`config.mk`:
```
export PLATFORM = ihp-sg13g2
export DESIGN_NAME = det_event_window_counter
export DESIGN_NICKNAME = d
export VERILOG_FILES = /design/src/rtl/det_event_window_counter.sv
export SDC_FILE = /design/constraint.sdc
export NUM_CORES = 1
export LEC_CHECK = 0
export ABC_AREA = 1
export BUFFER_PORTS_ARGS = -buffer_cell sg13g2_buf_2
export CORE_ASPECT_RATIO = 0.8
export CORE_MARGIN = 35
export CORE_UTILIZATION = 56
export DETAILED_ROUTE_END_ITERATION = 8
export PLACE_DENSITY = 0.84
export SLEW_MARGIN = 10
export SYNTH_ARGS = -nofsm -noshare
export SYNTH_HDL_FRONTEND = slang
export SYNTH_SLANG_ARGS = --single-unit
```
`constraint.sdc`:
```
create_clock -name clk -period 1.4 [get_ports clk]
set_input_delay 0.14 -clock clk [delete_from_list [all_inputs] [get_ports clk]]
set_output_delay 0.14 -clock clk [all_outputs]
set_load 0.01 [all_outputs]
```
`src/rtl/det_event_window_counter.sv`:
```
// Windowed match counter: counts detector pulses in fixed windows opened by a match.
// Optional start timestamp per report when DET_WINDOW_TIMESTAMP_EN is defined.
module det_event_window_counter #(
    parameter int WINDOW_LEN = 10,
    parameter int CNT_W      = 4,
    parameter int THRESH     = 3,
    parameter int TOTAL_W    = 16
) (
    input  logic               clk,
    input  logic               rst,
    input  logic               det_in,
    input  logic               clear,
    output logic [CNT_W-1:0]   win_count,
    output logic [TOTAL_W-1:0] total_count,
    output logic               alarm,
    output logic               rpt_valid,
    input  logic               rpt_ready,
    output logic [CNT_W-1:0]   rpt_data,
    output logic               rpt_ovf
`ifdef DET_WINDOW_TIMESTAMP_EN
    ,
    output logic [31:0]        rpt_ts
`endif
);

    localparam int CYC_W = $clog2(WINDOW_LEN);
    localparam logic [CYC_W-1:0]   LAST    = CYC_W'(WINDOW_LEN - 1);
    localparam logic [CNT_W-1:0]   CNT_MAX = '1;
    localparam logic [TOTAL_W-1:0] TOT_MAX = '1;

    typedef enum logic {
        IDLE,
        COUNT
    } state_t;

    state_t             state_q, state_d;
    logic [CYC_W-1:0]   cyc_q, cyc_d;
    logic [CNT_W-1:0]   win_q, win_d;
    logic [TOTAL_W-1:0] total_q, total_d;
    logic [CNT_W-1:0]   rpt_data_q, rpt_data_d;
    logic               rpt_valid_q, rpt_valid_d;
    logic               ovf_q, ovf_d;
    logic               alarm_q, alarm_d;
    logic [CNT_W-1:0]   win_inc;
    logic               trigger;
    logic               close;

    assign win_inc = (win_q == CNT_MAX) ? win_q : win_q + CNT_W'(det_in);

    always_comb begin
        state_d     = state_q;
        cyc_d       = cyc_q;
        win_d       = win_q;
        total_d     = total_q;
        rpt_data_d  = rpt_data_q;
        rpt_valid_d = rpt_valid_q & ~rpt_ready;
        ovf_d       = ovf_q;
        alarm_d     = alarm_q;
        trigger     = 1'b0;
        close       = 1'b0;

        if (det_in && total_q != TOT_MAX)
            total_d = total_q + TOTAL_W'(1);

        unique case (state_q)
            IDLE: begin
                if (det_in) begin
                    trigger = 1'b1;
                    state_d = COUNT;
                    cyc_d   = CYC_W'(1);
                    win_d   = CNT_W'(1);
                end
            end
            COUNT: begin
                if (cyc_q == LAST) begin
                    close = 1'b1;
                    state_d = IDLE;
                    cyc_d   = '0;
                    win_d   = '0;
                end else begin
                    cyc_d = cyc_q + CYC_W'(1);
                    win_d = win_inc;
                end
            end
            default: state_d = IDLE;
        endcase

        // A close overrides any same-edge transfer; overrun only if nothing drained it.
        if (close) begin
            rpt_data_d  = win_inc;
            rpt_valid_d = 1'b1;
            ovf_d       = ovf_q | (rpt_valid_q & ~rpt_ready);
            alarm_d     = alarm_q | (win_inc >= CNT_W'(THRESH));
        end
    end

    always_ff @(posedge clk) begin
        if (rst || clear) begin
            state_q     <= IDLE;
            cyc_q       <= '0;
            win_q       <= '0;
            total_q     <= '0;
            rpt_data_q  <= '0;
            rpt_valid_q <= 1'b0;
            ovf_q       <= 1'b0;
            alarm_q     <= 1'b0;
        end else begin
            state_q     <= state_d;
            cyc_q       <= cyc_d;
            win_q       <= win_d;
            total_q     <= total_d;
            rpt_data_q  <= rpt_data_d;
            rpt_valid_q <= rpt_valid_d;
            ovf_q       <= ovf_d;
            alarm_q     <= alarm_d;
        end
    end

`ifdef DET_WINDOW_TIMESTAMP_EN
    logic [31:0] ts_q;
    logic [31:0] start_q;
    logic [31:0] rpt_ts_q;

    always_ff @(posedge clk) begin
        if (rst || clear) begin
            ts_q     <= '0;
            start_q  <= '0;
            rpt_ts_q <= '0;
        end else begin
            ts_q <= ts_q + 32'd1;
            if (trigger)
                start_q <= ts_q;
            if (close)
                rpt_ts_q <= start_q;
        end
    end

    assign rpt_ts = rpt_ts_q;
`endif

    assign win_count   = win_q;
    assign total_count = total_q;
    assign alarm       = alarm_q;
    assign rpt_valid   = rpt_valid_q;
    assign rpt_data    = rpt_data_q;
    assign rpt_ovf     = ovf_q;

endmodule

```
==> summary.md, run 1 <==
| Metric | Value |
|---|---|
| Core area | `4993 µm²` |
| Top delay family on crit path | `simple AND/OR/NAND/NOR gates` |
| Max Clock Freq | `0.7173 GHz` |
| WL final | `6.286 mm` |
| Chip height | `136.2 µm` |
| Critical path endpoint category | `register` |
| First-pass GRT wire length | `9.655 mm` |
| Arr. time, crit path | `1.48 ns` |
| Count of final setup violators | `0` |
| Critical path fanouts, max | `4` |
| Rel. slew slack | `0.8669` |
| Die area | `20,810 µm²` |
| Outcome | `complete, no violations` |
| P_sw | `244.9 µW` |
| Worst clock skew | `0.005774 ns` |
| Maximum buffer depth of the clock tree | `2` |
| Slew @ Worst Pin | `0.3337 ns` |
| Net Sw Frac | `0.1408` |
| CP Launch Type | `register` |
| Power Total | `1.740 mW` |
| Placed cell area | `3640 µm²` |
| Port Buf Inserts | `31` |
| Worst skew pair latency | `0.21 ns` |
| Detailed Place HPWL | `4.976 mm` |
| Largest net degree at the start of global routing | `9` |
| Critical-path cell list | `buf_1 > nand2_2 > nor3_2 > nand4_1 > nor3_2 > nand3_1 > nor3_2 > o21ai_1 > a21oi_1` |
| Critical path buffers and inverters | `1` |
| Slowest cell delay on critical path | `0.20 ns` |
| Minimum clock period | `1.394 ns` |
| DR WL Metal3 | `2.869 mm` |
| Die Width | `152.8 µm` |
| XOR/XNOR share of the synthesized area | `0.02837` |
| Area Overhead vs Synth | `26.60%` |
| # DRC | `0` |
| Largest family of logic cells by synthesized area | `simple AND/OR/NAND/NOR gates` |
| Mapped cell area | `3070 µm²` |
| Inst Count DP | `282` |
| Initial DRC count | `90` |
| Compound-Gate Fraction of Synth Area | `0.1051` |
| Finished Cell Area | `3886 µm²` |
| Main synth FF type | `dfrbpq_1` |
| Via Count | `1,560` |
| Layout cell share with drive strength beyond 1 | `0.2020` |
| IO Pins | `32` |
| Root Driver | `buf_4` |
| Max-Cap Viols | `0` |
| RSZ-0062 raised after global routing | `true` |
| Peak VDD IR | `4010 µV` |
| GR Overflow Total | `0` |
| Tap cells | `0` |
| Hold Fails Final Rpt | `0` |
| Pint | `1.495 mW` |
| Ant. Diodes | `0` |
| H-tree Lvls | `3` |
| Sequential power share | `0.718` |
| Clock Power Share | `0.247` |
| Starting Density | `0.6148` |
| Max-slew violations | `0` |
| Synthesis Warnings | `1` |
| Sink Count | `32` |
| Crit-path most repeated cell | `nor3_2` |
| Cell row count | `16` |
| Routed length per instance | `21.16 µm` |
| CTS buffer count | `9` |
| Wire length on Metal2 | `3.216 mm` |
| Number of global-route vias before repair | `1,575` |
| Critical Path RT | `1.49 ns` |
| Hold Path Class | `in -> reg` |
| Final period util | `0.9958` |
| Yosys cell types | `23` |
| Via density per instance | `5.253` |
| Pre-antenna DRT Iters | `4` |
| Syn Area/Cell | `14.90 µm²` |
| Mux share of post-synthesis cell area | `0` |
| Routability cong. | `0.5059` |
| Initial antenna violation count | `0` |
| Nets | `304` |
| CP max stage cell | `dfrbpq_2` |
| Seq/Total Area, Yosys | `0.5107` |
| Worst-path clk slew | `0.04 ns` |
| Pwr Density | `447.7 nW/µm²` |
| Comb power frac | `0.035` |
| Static Leak | `86.51 nW` |
| Post-Synthesis Cells | `206` |
| DR WL Metal4 | `200 µm` |
| Post-synthesis simple-gate area fraction | `0.2742` |
| Flops & latches, synth | `32` |
| CTS hold repair buffers | `0` |
| Final core occ | `0.7783` |
| TritonCTS clock tree | `done` |
| Total track usage | `0.04150` |
| Max-fanout violation count | `0` |
| Setup tns final | `0 ns` |
| Main area contributors after synthesis | `dfrbpq_1, nand2_1, a21oi_1, nand3_1, inv_1` |
| Crit path kind | `reg -> reg` |
| Post-route antenna net violation count | `0` |
| Non-Filler Instances | `297` |
| Biggest area consumer among synthesized cells | `dfrbpq_1` |
| Post-synth top area share | `0.5107` |
-- worst reg2reg max path, stage delays in order (launching register included) --
cell	delay, ns
dfrbpq_2	0.20
buf_1	0.09
nand2_2	0.05
nor3_2	0.08
nand4_1	0.17
nor3_2	0.15
nand3_1	0.15
nor3_2	0.19
o21ai_1	0.11
a21oi_1	0.07
-- sequential cells by signal, indices dropped and copies added (netlist names) --
signal,flops
win_count,4
total_count,16
state_q,1
cyc_q,4
rpt_ovf,1
alarm,1
rpt_data,4
rpt_valid,1
-- routing by layer --
metal,share of wire,vias up,GRT usage
Metal3,0.46,35,0.07026
Metal4,0.032,0,0
Metal2,0.51,666,0.09898
Metal1,-,859,-
Metal5,0,-,0
-- layout by cell type, fill, tap and decap left out, types with 5 or more instances in the layout --
cell type and count:
a22oi_1 5, nor2_1 16, nor3_1 5, tiehi 32
nor3_2 6, buf_4 10, nand4_1 6, nand2_1 34
a21oi_1 23, buf_2 32, inv_1 28, nand3_1 17
dfrbpq_1 29, buf_1 23
-- repair_timing --
| action | CTS | global route |
|---|---|---|
| gates resized for setup | 1 | 14 |
| pin swaps | 0 | 4 |
| setup endpoints to repair | 4 | 16 |
| setup buffers | 0 | 6 |
-- cell families after synthesis --
family,after synthesis
buffers and inverters,34
and+or+nand+nor,99
other,1
DFF,32
AOI/OAI and AO/OA,34
xor gates and xnor gates,6
-- synth_stat cells (4+ instances only) --
cell,count
nand2_1,37
dfrbpq_1,32
inv_1,28
a21oi_1,25
nor2_1,18
nand3_1,17
nor3_1,8
nand4_1,6
a22oi_1,5
nor2b_1,4
xnor2_1,4
-- final timing paths --
check / from / end / slack (ns) / cells after the start
worst max-delay path: total_count[0] / total_count[0] / 0.006 / 9
worst min-delay path: rpt_ready / rpt_valid / 0.14 / 3
worst max register to register: total_count[0] / total_count[0] / 0.006 / 9
worst min register to register: rpt_ovf / rpt_ovf / 0.30 / 2
-- layout make-up --
class	instances	area, µm²
repair buffers	57	495.3
inverters	28	152.4
multi-input cells	139	1303
clock buffers	9	130.6
flip-flops and latches	32	1573
tie cells	32	232.2
fillers	224	1107
-- power groups by stage --
| stage | clock network, mW | logic [mW] | registers [mW] |
|---|---|---|---|
| 2_1_floorplan | 0 | 0.0401 | 1.26 |
| 3_3_place_gp | 0 | 0.0555 | 1.26 |
| 5_1_grt | 0.478 | 0.0691 | 1.25 |
| 6_report | 0.430 | 0.0615 | 1.25 |
| 3_5_place_dp | 0 | 0.0568 | 1.26 |
| 4_1_cts | 0.443 | 0.0568 | 1.25 |
-- per-stage QoR --
stage	hold WS [ns]	setup slack (ns)
2_1_floorplan	0.2902	0.09856
3_3_place_gp	0.2884	-0.04457
3_5_place_dp	0.2951	-0.05152
4_1_cts	0.1308	0.01469
5_1_grt	0.1273	-0.1077
6_report	0.1423	0.005843
Note: power is estimated with default switching activity, not from simulation.
==> run 2, diff against run 1 <==
--- a/config.mk
+++ b/config.mk
@@ -5,13 +5,13 @@
 export SDC_FILE = /design/constraint.sdc
 export NUM_CORES = 1
 export LEC_CHECK = 0
-export ABC_AREA = 1
 export BUFFER_PORTS_ARGS = -buffer_cell sg13g2_buf_2
 export CORE_ASPECT_RATIO = 0.8
 export CORE_MARGIN = 35
 export CORE_UTILIZATION = 56
 export DETAILED_ROUTE_END_ITERATION = 8
 export PLACE_DENSITY = 0.84
+export SKIP_CTS_REPAIR_TIMING = 1
 export SLEW_MARGIN = 10
 export SYNTH_ARGS = -nofsm -noshare
 export SYNTH_HDL_FRONTEND = slang
==> run 2 against run 1 <==
Area after synthesis grew 1.3%. Worst setup slack gained 0.23 ns. Die area grew 0.67%. Critical path depth shrank 5. Sequential share of layout area grew 1.4 points. Maximum frequency grew 20%. Worst hold slack gained 0.0098 ns. Core utilization shrank 3.3 points. Clock power grew 3%. Synthesized cell count shrank 4.4%. Power grew 0.44%. First-iteration DRC count grew 63%. Largest power group unchanged.
==> summary.md, run 2 <==
| Metric | Value |
|---|---|
| Setup slack, reg-to-reg | `0.24 ns (+0.23 ns)` |
| Arr. time, crit path | `1.27 ns (-0.21 ns)` |
| Critical-path cell list | `nand3_1 > nor4_1 > mux2_1 > and2_1` |
| Power Total | `1.747 mW (+0.44%)` |
| Final hold slack | `0.1521 ns (+0.009751 ns)` |
| CTS buffer count | `9 (unchanged)` |
| Core area | `5022 µm² (+0.58%)` |
| Peak VDD IR | `2978 µV (-26%)` |
| Max Clock Freq | `0.8623 GHz (+20%)` |
| Post-synth top area share | `0.5041 (-0.006567)` |
| Max-Cap Viols | `0 (unchanged)` |
| CP max stage cell | `nor4_1` |
| Worst skew pair latency | `0.22 ns (about the same)` |
| Synthesis Warnings | `1 (unchanged)` |
| Via Count | `1,581 (+1.3%)` |
| Setup tns final | `0 ns (unchanged)` |
| Initial antenna violation count | `0 (unchanged)` |
| Seq/Total Area, Yosys | `0.5041 (-0.006567)` |
| Max-slew violations | `0 (unchanged)` |
| Die Width | `153.3 µm (+0.35%)` |
| Critical path fanouts, max | `8 (+4)` |
| Worst clock skew | `0.004454 ns (-0.001320 ns)` |
| Largest net degree at the start of global routing | `9 (unchanged)` |
| WL final | `6.239 mm (-0.75%)` |
| Post-route antenna net violation count | `0 (unchanged)` |
| Slowest cell delay on critical path | `0.32 ns (+0.12 ns)` |
| Syn Area/Cell | `15.79 µm² (+5.9%)` |
| Outcome | `complete, no violations` |
| Detailed Place HPWL | `5.021 mm (+0.90%)` |
| Routed length per instance | `23.11 µm (+9.2%)` |
| Finished Cell Area | `3741 µm² (-3.7%)` |
| Count of final setup violators | `0 (unchanged)` |
| IO Pins | `32 (unchanged)` |
| Tap cells | `0 (unchanged)` |
| Via density per instance | `5.856 (+11%)` |
| Starting Density | `0.6192 (+0.004394)` |
| # DRC | `0 (unchanged)` |
| Most frequent cells in the layout | `buf_2, dfrbpq_1, tiehi` |
| TritonCTS clock tree | `done` |
| Placed cell area | `3611 µm² (-0.80%)` |
| Root Driver | `buf_4` |
| Pre-antenna DRT Iters | `4 (unchanged)` |
| Max-fanout violation count | `0 (unchanged)` |
| Critical Path RT | `1.51 ns (+0.02 ns)` |
| H-tree Lvls | `3 (unchanged)` |
| Chip height | `136.7 µm (+0.32%)` |
| Port Buf Inserts | `31 (unchanged)` |
| Area Overhead vs Synth | `20.30%` |
| Initial DRC count | `147 (+63%)` |
| Hold Fails Final Rpt | `0 (unchanged)` |
| Die area | `20,950 µm² (+0.67%)` |
| Critical path endpoint category | `register` |
| Ant. Diodes | `0 (unchanged)` |
| Hold Path Class | `in -> reg` |
| Pwr Density | `467.1 nW/µm² (+4.3%)` |
| Maximum buffer depth of the clock tree | `2 (unchanged)` |
| Main area contributors after synthesis | `dfrbpq_1, a21oi_1, nor2_1, nand3_1, nand4_1` |
| Total track usage | `0.04137 (-0.0001218)` |
| RSZ-0062 raised after global routing | `false` |
| Slew @ Worst Pin | `0.3714 ns (+0.03765 ns)` |
| Sink Count | `32 (unchanged)` |
| Static Leak | `88.60 nW (+2.4%)` |
| Minimum clock period | `1.160 ns (-0.2344 ns)` |
| Synth cell count leaders | `dfrbpq_1, nor2_1, a21oi_1` |
| Biggest area consumer among synthesized cells | `dfrbpq_1` |
| Max reg flops | `16 (unchanged)` |
| Flops & latches, synth | `32 (unchanged)` |
| Nets | `277 (-8.9%)` |
| Yosys cell types | `29 (+26%)` |
| Rel. slew slack | `0.8519 (-0.01502)` |
| Main synth FF type | `dfrbpq_1` |
| Most common cell after layout, fill and taps aside | `buf_2` |
| Most frequent cell after synthesis | `dfrbpq_1` |
| Layout cell share with drive strength beyond 1 | `0.1704 (-0.03165)` |
| Post-Synthesis Cells | `197 (-4.4%)` |
| Crit path kind | `reg -> reg` |
| Routability cong. | `0.4953 (-2.1%)` |
| First-pass GRT wire length | `9.720 mm (+0.67%)` |
| Mapped cell area | `3110 µm² (+1.3%)` |
| CP Launch Type | `register` |
| Worst-path clk slew | `0.04 ns (about the same)` |
| GR Overflow Total | `0 (unchanged)` |
| Final core occ | `0.7449 (-0.03340)` |
| Final period util | `0.8284 (-0.1675)` |
| Cell row count | `16 (unchanged)` |
| Number of global-route vias before repair | `1,576 (+0.063%)` |
## run 2: cell types whose count changed after synthesis, moves of 3 or more
cell     previous run  this run
o21ai_1             3        10
and3_1              0         3
mux2_1              0         3
nor2_1             18        24
or2_1               0         4
xnor2_1             4         0
nand2_1            37        12
and2_1              0         8
nand4_1             6         9
inv_1              28         9
## run 2: where the power goes
part,total [mW],switching (mW),internal (mW)
sequential,1.25,0.00588,1.24
clock,0.442,0.207,0.234
combinational,0.0570,0.0403,0.0167
## run 2: critical path: cells and delay by family, from the launching register on
family / cells / cell delay (ns)
flops: 1 / 0.25
mux: 1 / 0.23
simple gates: 3 / 0.57
## run 2: cell type report
cell class,count,area [µm²]
repair buffers,39,342.9
fillers,267,1281
flip-flops and latches,32,1568
tie cells,32,232.2
multi-input cells,149,1419
inverters,9,48.99
clock buffers,9,130.6
## run 2: worst paths after layout
| check | cells past startpoint | end | start |
|---|---|---|---|
| setup reg to reg | 4 | total_count[12] | total_count[8] |
| hold / removal | 3 | rpt_valid | rpt_ready |
| hold reg to reg | 2 | alarm | alarm |
| setup / recovery | 4 | total_count[12] | total_count[8] |
## run 2: logic make-up after synthesis
logic type	share of synthesized area
buf+inv	0.03734
other cells	0.002334
simple gates	0.3273
mux	0.01750
flops	0.5041
compound gates	0.1114
## run 2: layer usage
| layer | track usage | wire length (µm) | vias to the layer above |
|---|---|---|---|
| Metal4 | 0 | 178 | 2 |
| Metal5 | 0 | 12 | - |
| Metal3 | 0.06772 | 2682 | 38 |
| Metal1 | - | - | 837 |
| Metal2 | 0.1019 | 3365 | 704 |
## run 2: per-stage QoR
| step | setup slack (ns) | cells |
|---|---|---|
| 6_report | 0.2403 | 270 |
| 5_1_grt | 0.1643 | 270 |
| 4_1_cts | 0.2481 | 270 |
| 3_5_place_dp | 0.2546 | 261 |
| 3_3_place_gp | 0.3154 | 261 |
| 2_1_floorplan | 0.2888 | 228 |
==> run 3, diff against run 2 <==
--- a/config.mk
+++ b/config.mk
@@ -5,6 +5,7 @@
 export SDC_FILE = /design/constraint.sdc
 export NUM_CORES = 1
 export LEC_CHECK = 0
+export ABC_AREA = 1
 export BUFFER_PORTS_ARGS = -buffer_cell sg13g2_buf_2
 export CORE_ASPECT_RATIO = 0.8
 export CORE_MARGIN = 35
==> constraint.sdc (replaced) <==
create_clock -name clk -period 1.18 [get_ports clk]
set_input_delay 0.118 -clock clk [delete_from_list [all_inputs] [get_ports clk]]
set_output_delay 0.118 -clock clk [all_outputs]
set_load 0.01 [all_outputs]
==> run 3 against run 2 <==
The run now ends with setup timing unresolved. Register-to-register slack worse by 0.41 ns. Maximum frequency fell by 14%. Cell count grew 16%. Non-clock buffer count up 27. Sequential power is 18% higher. Critical path depth up 5. Combinational power is 31% higher. Clock-buffer cell count increased by 7. Power rose by 24%.
==> summary.md, run 3 (synthesized netlist as in run 1, its figures left out) <==
| Metric | Value |
|---|---|
| P_sw | `320.8 µW (+27%)` |
| Number of global-route vias before repair | `1,583 (+0.44%)` |
| Power Total | `2.161 mW (+24%)` |
| Sequential cell area | `1573 µm² (+0.35%)` |
| Core area | `4993 µm² (-0.58%)` |
| GR Overflow Total | `0 (unchanged)` |
| Hold Fails Final Rpt | `0 (unchanged)` |
| WL final | `6.483 mm (+3.9%)` |
| Maximum buffer depth of the clock tree | `2 (unchanged)` |
| Cell row count | `16 (unchanged)` |
| Setup slack, reg-to-reg | `-0.17 ns (-0.41 ns)` |
| Finished Cell Area | `3959 µm² (+5.8%)` |
| Placed cell area | `3725 µm² (+3.2%)` |
| Comb power frac | `0.035 (+0.002)` |
| Max-slew violations | `0 (unchanged)` |
| First-pass GRT wire length | `9.885 mm (+1.7%)` |
| Sink Count | `32 (unchanged)` |
| Critical Path RT | `1.29 ns (-0.22 ns)` |
| # DRC | `0 (unchanged)` |
| Clock Power Share | `0.281 (+0.028)` |
| Ant. Diodes | `0 (unchanged)` |
| Area of the multi-input gates | `1281 µm² (-9.7%)` |
| CTS buffer count | `9 (unchanged)` |
| Critical path endpoint category | `register` |
| Crit path kind | `reg -> reg` |
| Pint | `1.840 mW (+23%)` |
| Worst-path clk slew | `0.04 ns (about the same)` |
| Outcome | `finished with violations` |
| Max-fanout violation count | `0 (unchanged)` |
| Non-Filler Instances | `313 (+16%)` |
| Failing checks | `setup timing` |
| Rel. slew slack | `0.8615 (+0.009648)` |
| Initial antenna violation count | `0 (unchanged)` |
| TritonCTS clock tree | `done` |
| Largest net degree at the start of global routing | `9 (unchanged)` |
| Dpl ws | `-0.2084 ns (-0.4630 ns)` |
| Via density per instance | `5.249 (-10%)` |
| Most frequent cells in the layout | `buf_1, nand2_1, tiehi, buf_2, dfrbpq_1` |
| Inst Count DP | `293 (+12%)` |
| Fillers | `227 (-15%)` |
| RSZ-0062 raised after global routing | `true` |
| Arr. time, crit path | `1.45 ns (+0.18 ns)` |
| Layout cell share with drive strength beyond 1 | `0.1757 (+0.005348)` |
| Starting Density | `0.6148 (-0.004394)` |
| Nets | `313 (+13%)` |
| Area Overhead vs Synth | `28.96%` |
| Routability cong. | `0.5077 (+2.5%)` |
| Via Count | `1,643 (+3.9%)` |
| Static Leak | `83.01 nW (-6.3%)` |
| Die area | `20,810 µm² (-0.66%)` |
| Critical path fanouts, max | `4 (-4)` |
| Worst skew pair latency | `0.22 ns (about the same)` |
| Max-Cap Viols | `0 (unchanged)` |
| Peak VDD IR | `5178 µV (+74%)` |
| Final core occ | `0.7929 (+0.04794)` |
| Worst clock skew | `0.005198 ns (+0.0007445 ns)` |
| Max Clock Freq | `0.7432 GHz (-14%)` |
| Pwr Density | `545.8 nW/µm² (+17%)` |
| Most common cell after layout, fill and taps aside | `buf_1` |
| Port Buf Inserts | `31 (unchanged)` |
| IO Pins | `32 (unchanged)` |
| Net Sw Frac | `0.1485 (+0.003436)` |
| Setup ws final | `-0.1656 ns (-0.4058 ns)` |
| Count of final setup violators | `16 (+16)` |
| Detailed Place HPWL | `5.197 mm (+3.5%)` |
| Post-route antenna net violation count | `0 (unchanged)` |
| Slew @ Worst Pin | `0.3472 ns (-0.02419 ns)` |
| Tap cells | `0 (unchanged)` |
| Final period util | `1.140 (+0.3119)` |
| H-tree Lvls | `3 (unchanged)` |
| CP Launch Type | `register` |
| Total track usage | `0.04197 (+0.0005928)` |
| Max reg flops | `16 (unchanged)` |
| Minimum clock period | `1.346 ns (+0.1858 ns)` |
| Routed length per instance | `20.71 µm (-10%)` |
| Sequential power share | `0.685 (-0.030)` |
| Die Width | `152.8 µm (-0.35%)` |
| Chip height | `136.2 µm (-0.31%)` |
| Hold Path Class | `in -> reg` |
| Initial DRC count | `85 (-42%)` |
| Pre-antenna DRT Iters | `4 (unchanged)` |
| Root Driver | `buf_4` |
run 3: changes by cell type in the layout (fill, tap and decap cells not counted), moves of 4 or more:
| cell | before | now |
|---|---|---|
| inv_1 | 9 | 27 |
| nand2_1 | 12 | 35 |
| and2_1 | 8 | 0 |
| xnor2_1 | 0 | 4 |
| buf_1 | 6 | 41 |
| or2_1 | 4 | 0 |
| o21ai_1 | 10 | 3 |
| nor2_1 | 24 | 17 |
run 3: final timing paths:
check	start	end	cells after the start
worst min-delay path	rpt_ready	rpt_valid	3
worst min register to register	rpt_data[0]	rpt_data[0]	2
worst max register to register	total_count[3]	total_count[13]	9
worst max-delay path	total_count[3]	total_count[13]	9
run 3: metal layers:
| layer | vias up | routed length (µm) | GRT usage |
|---|---|---|---|
| Metal1 | 881 | - | - |
| Metal2 | 716 | 3334 | 0.09811 |
| Metal3 | 46 | 2917 | 0.07257 |
| Metal4 | 0 | 231 | 0 |
| Metal5 | - | 0 | 0 |
run 3: cell type report:
cell class                 instances  share of cell area
clock buffer                      16             0.04583
inverter                          28             0.03896
multi-input combinational        139              0.3236
sequential                        32              0.3973
tie                               32             0.05866
timing repair buffer              66              0.1357
run 3: critical path, stage by stage, from the launching register on:
cell and delay [ns]:
dfrbpq_1 0.18, inv_1 0.08, nor3_2 0.13, nand4_1 0.15
nor3_1 0.16, nand3_1 0.16, nor3_2 0.19, nor3_1 0.08
nor2b_1 0.07, nor2_1 0.05
run 3: power groups by stage:
stage	logic [mW]	registers, mW	clock network (mW)
after floorplan	0.0475	1.50	0
after global placement	0.0674	1.50	0
after detailed placement	0.0686	1.50	0
after CTS	0.0695	1.48	0.622
after global routing	0.0838	1.48	0.660
final	0.0748	1.48	0.607
run 3: through the flow:
| stage | hold WS [ns] | setup TNS (ns) |
|---|---|---|
| after floorplan | 0.2682 | -0.7113 |
| after global placement | 0.2885 | -0.9674 |
| after detailed placement | 0.3016 | -1.957 |
| after CTS | 0.1084 | -2.183 |
| after global routing | 0.1103 | -4.376 |
| final | 0.1210 | -2.248 |
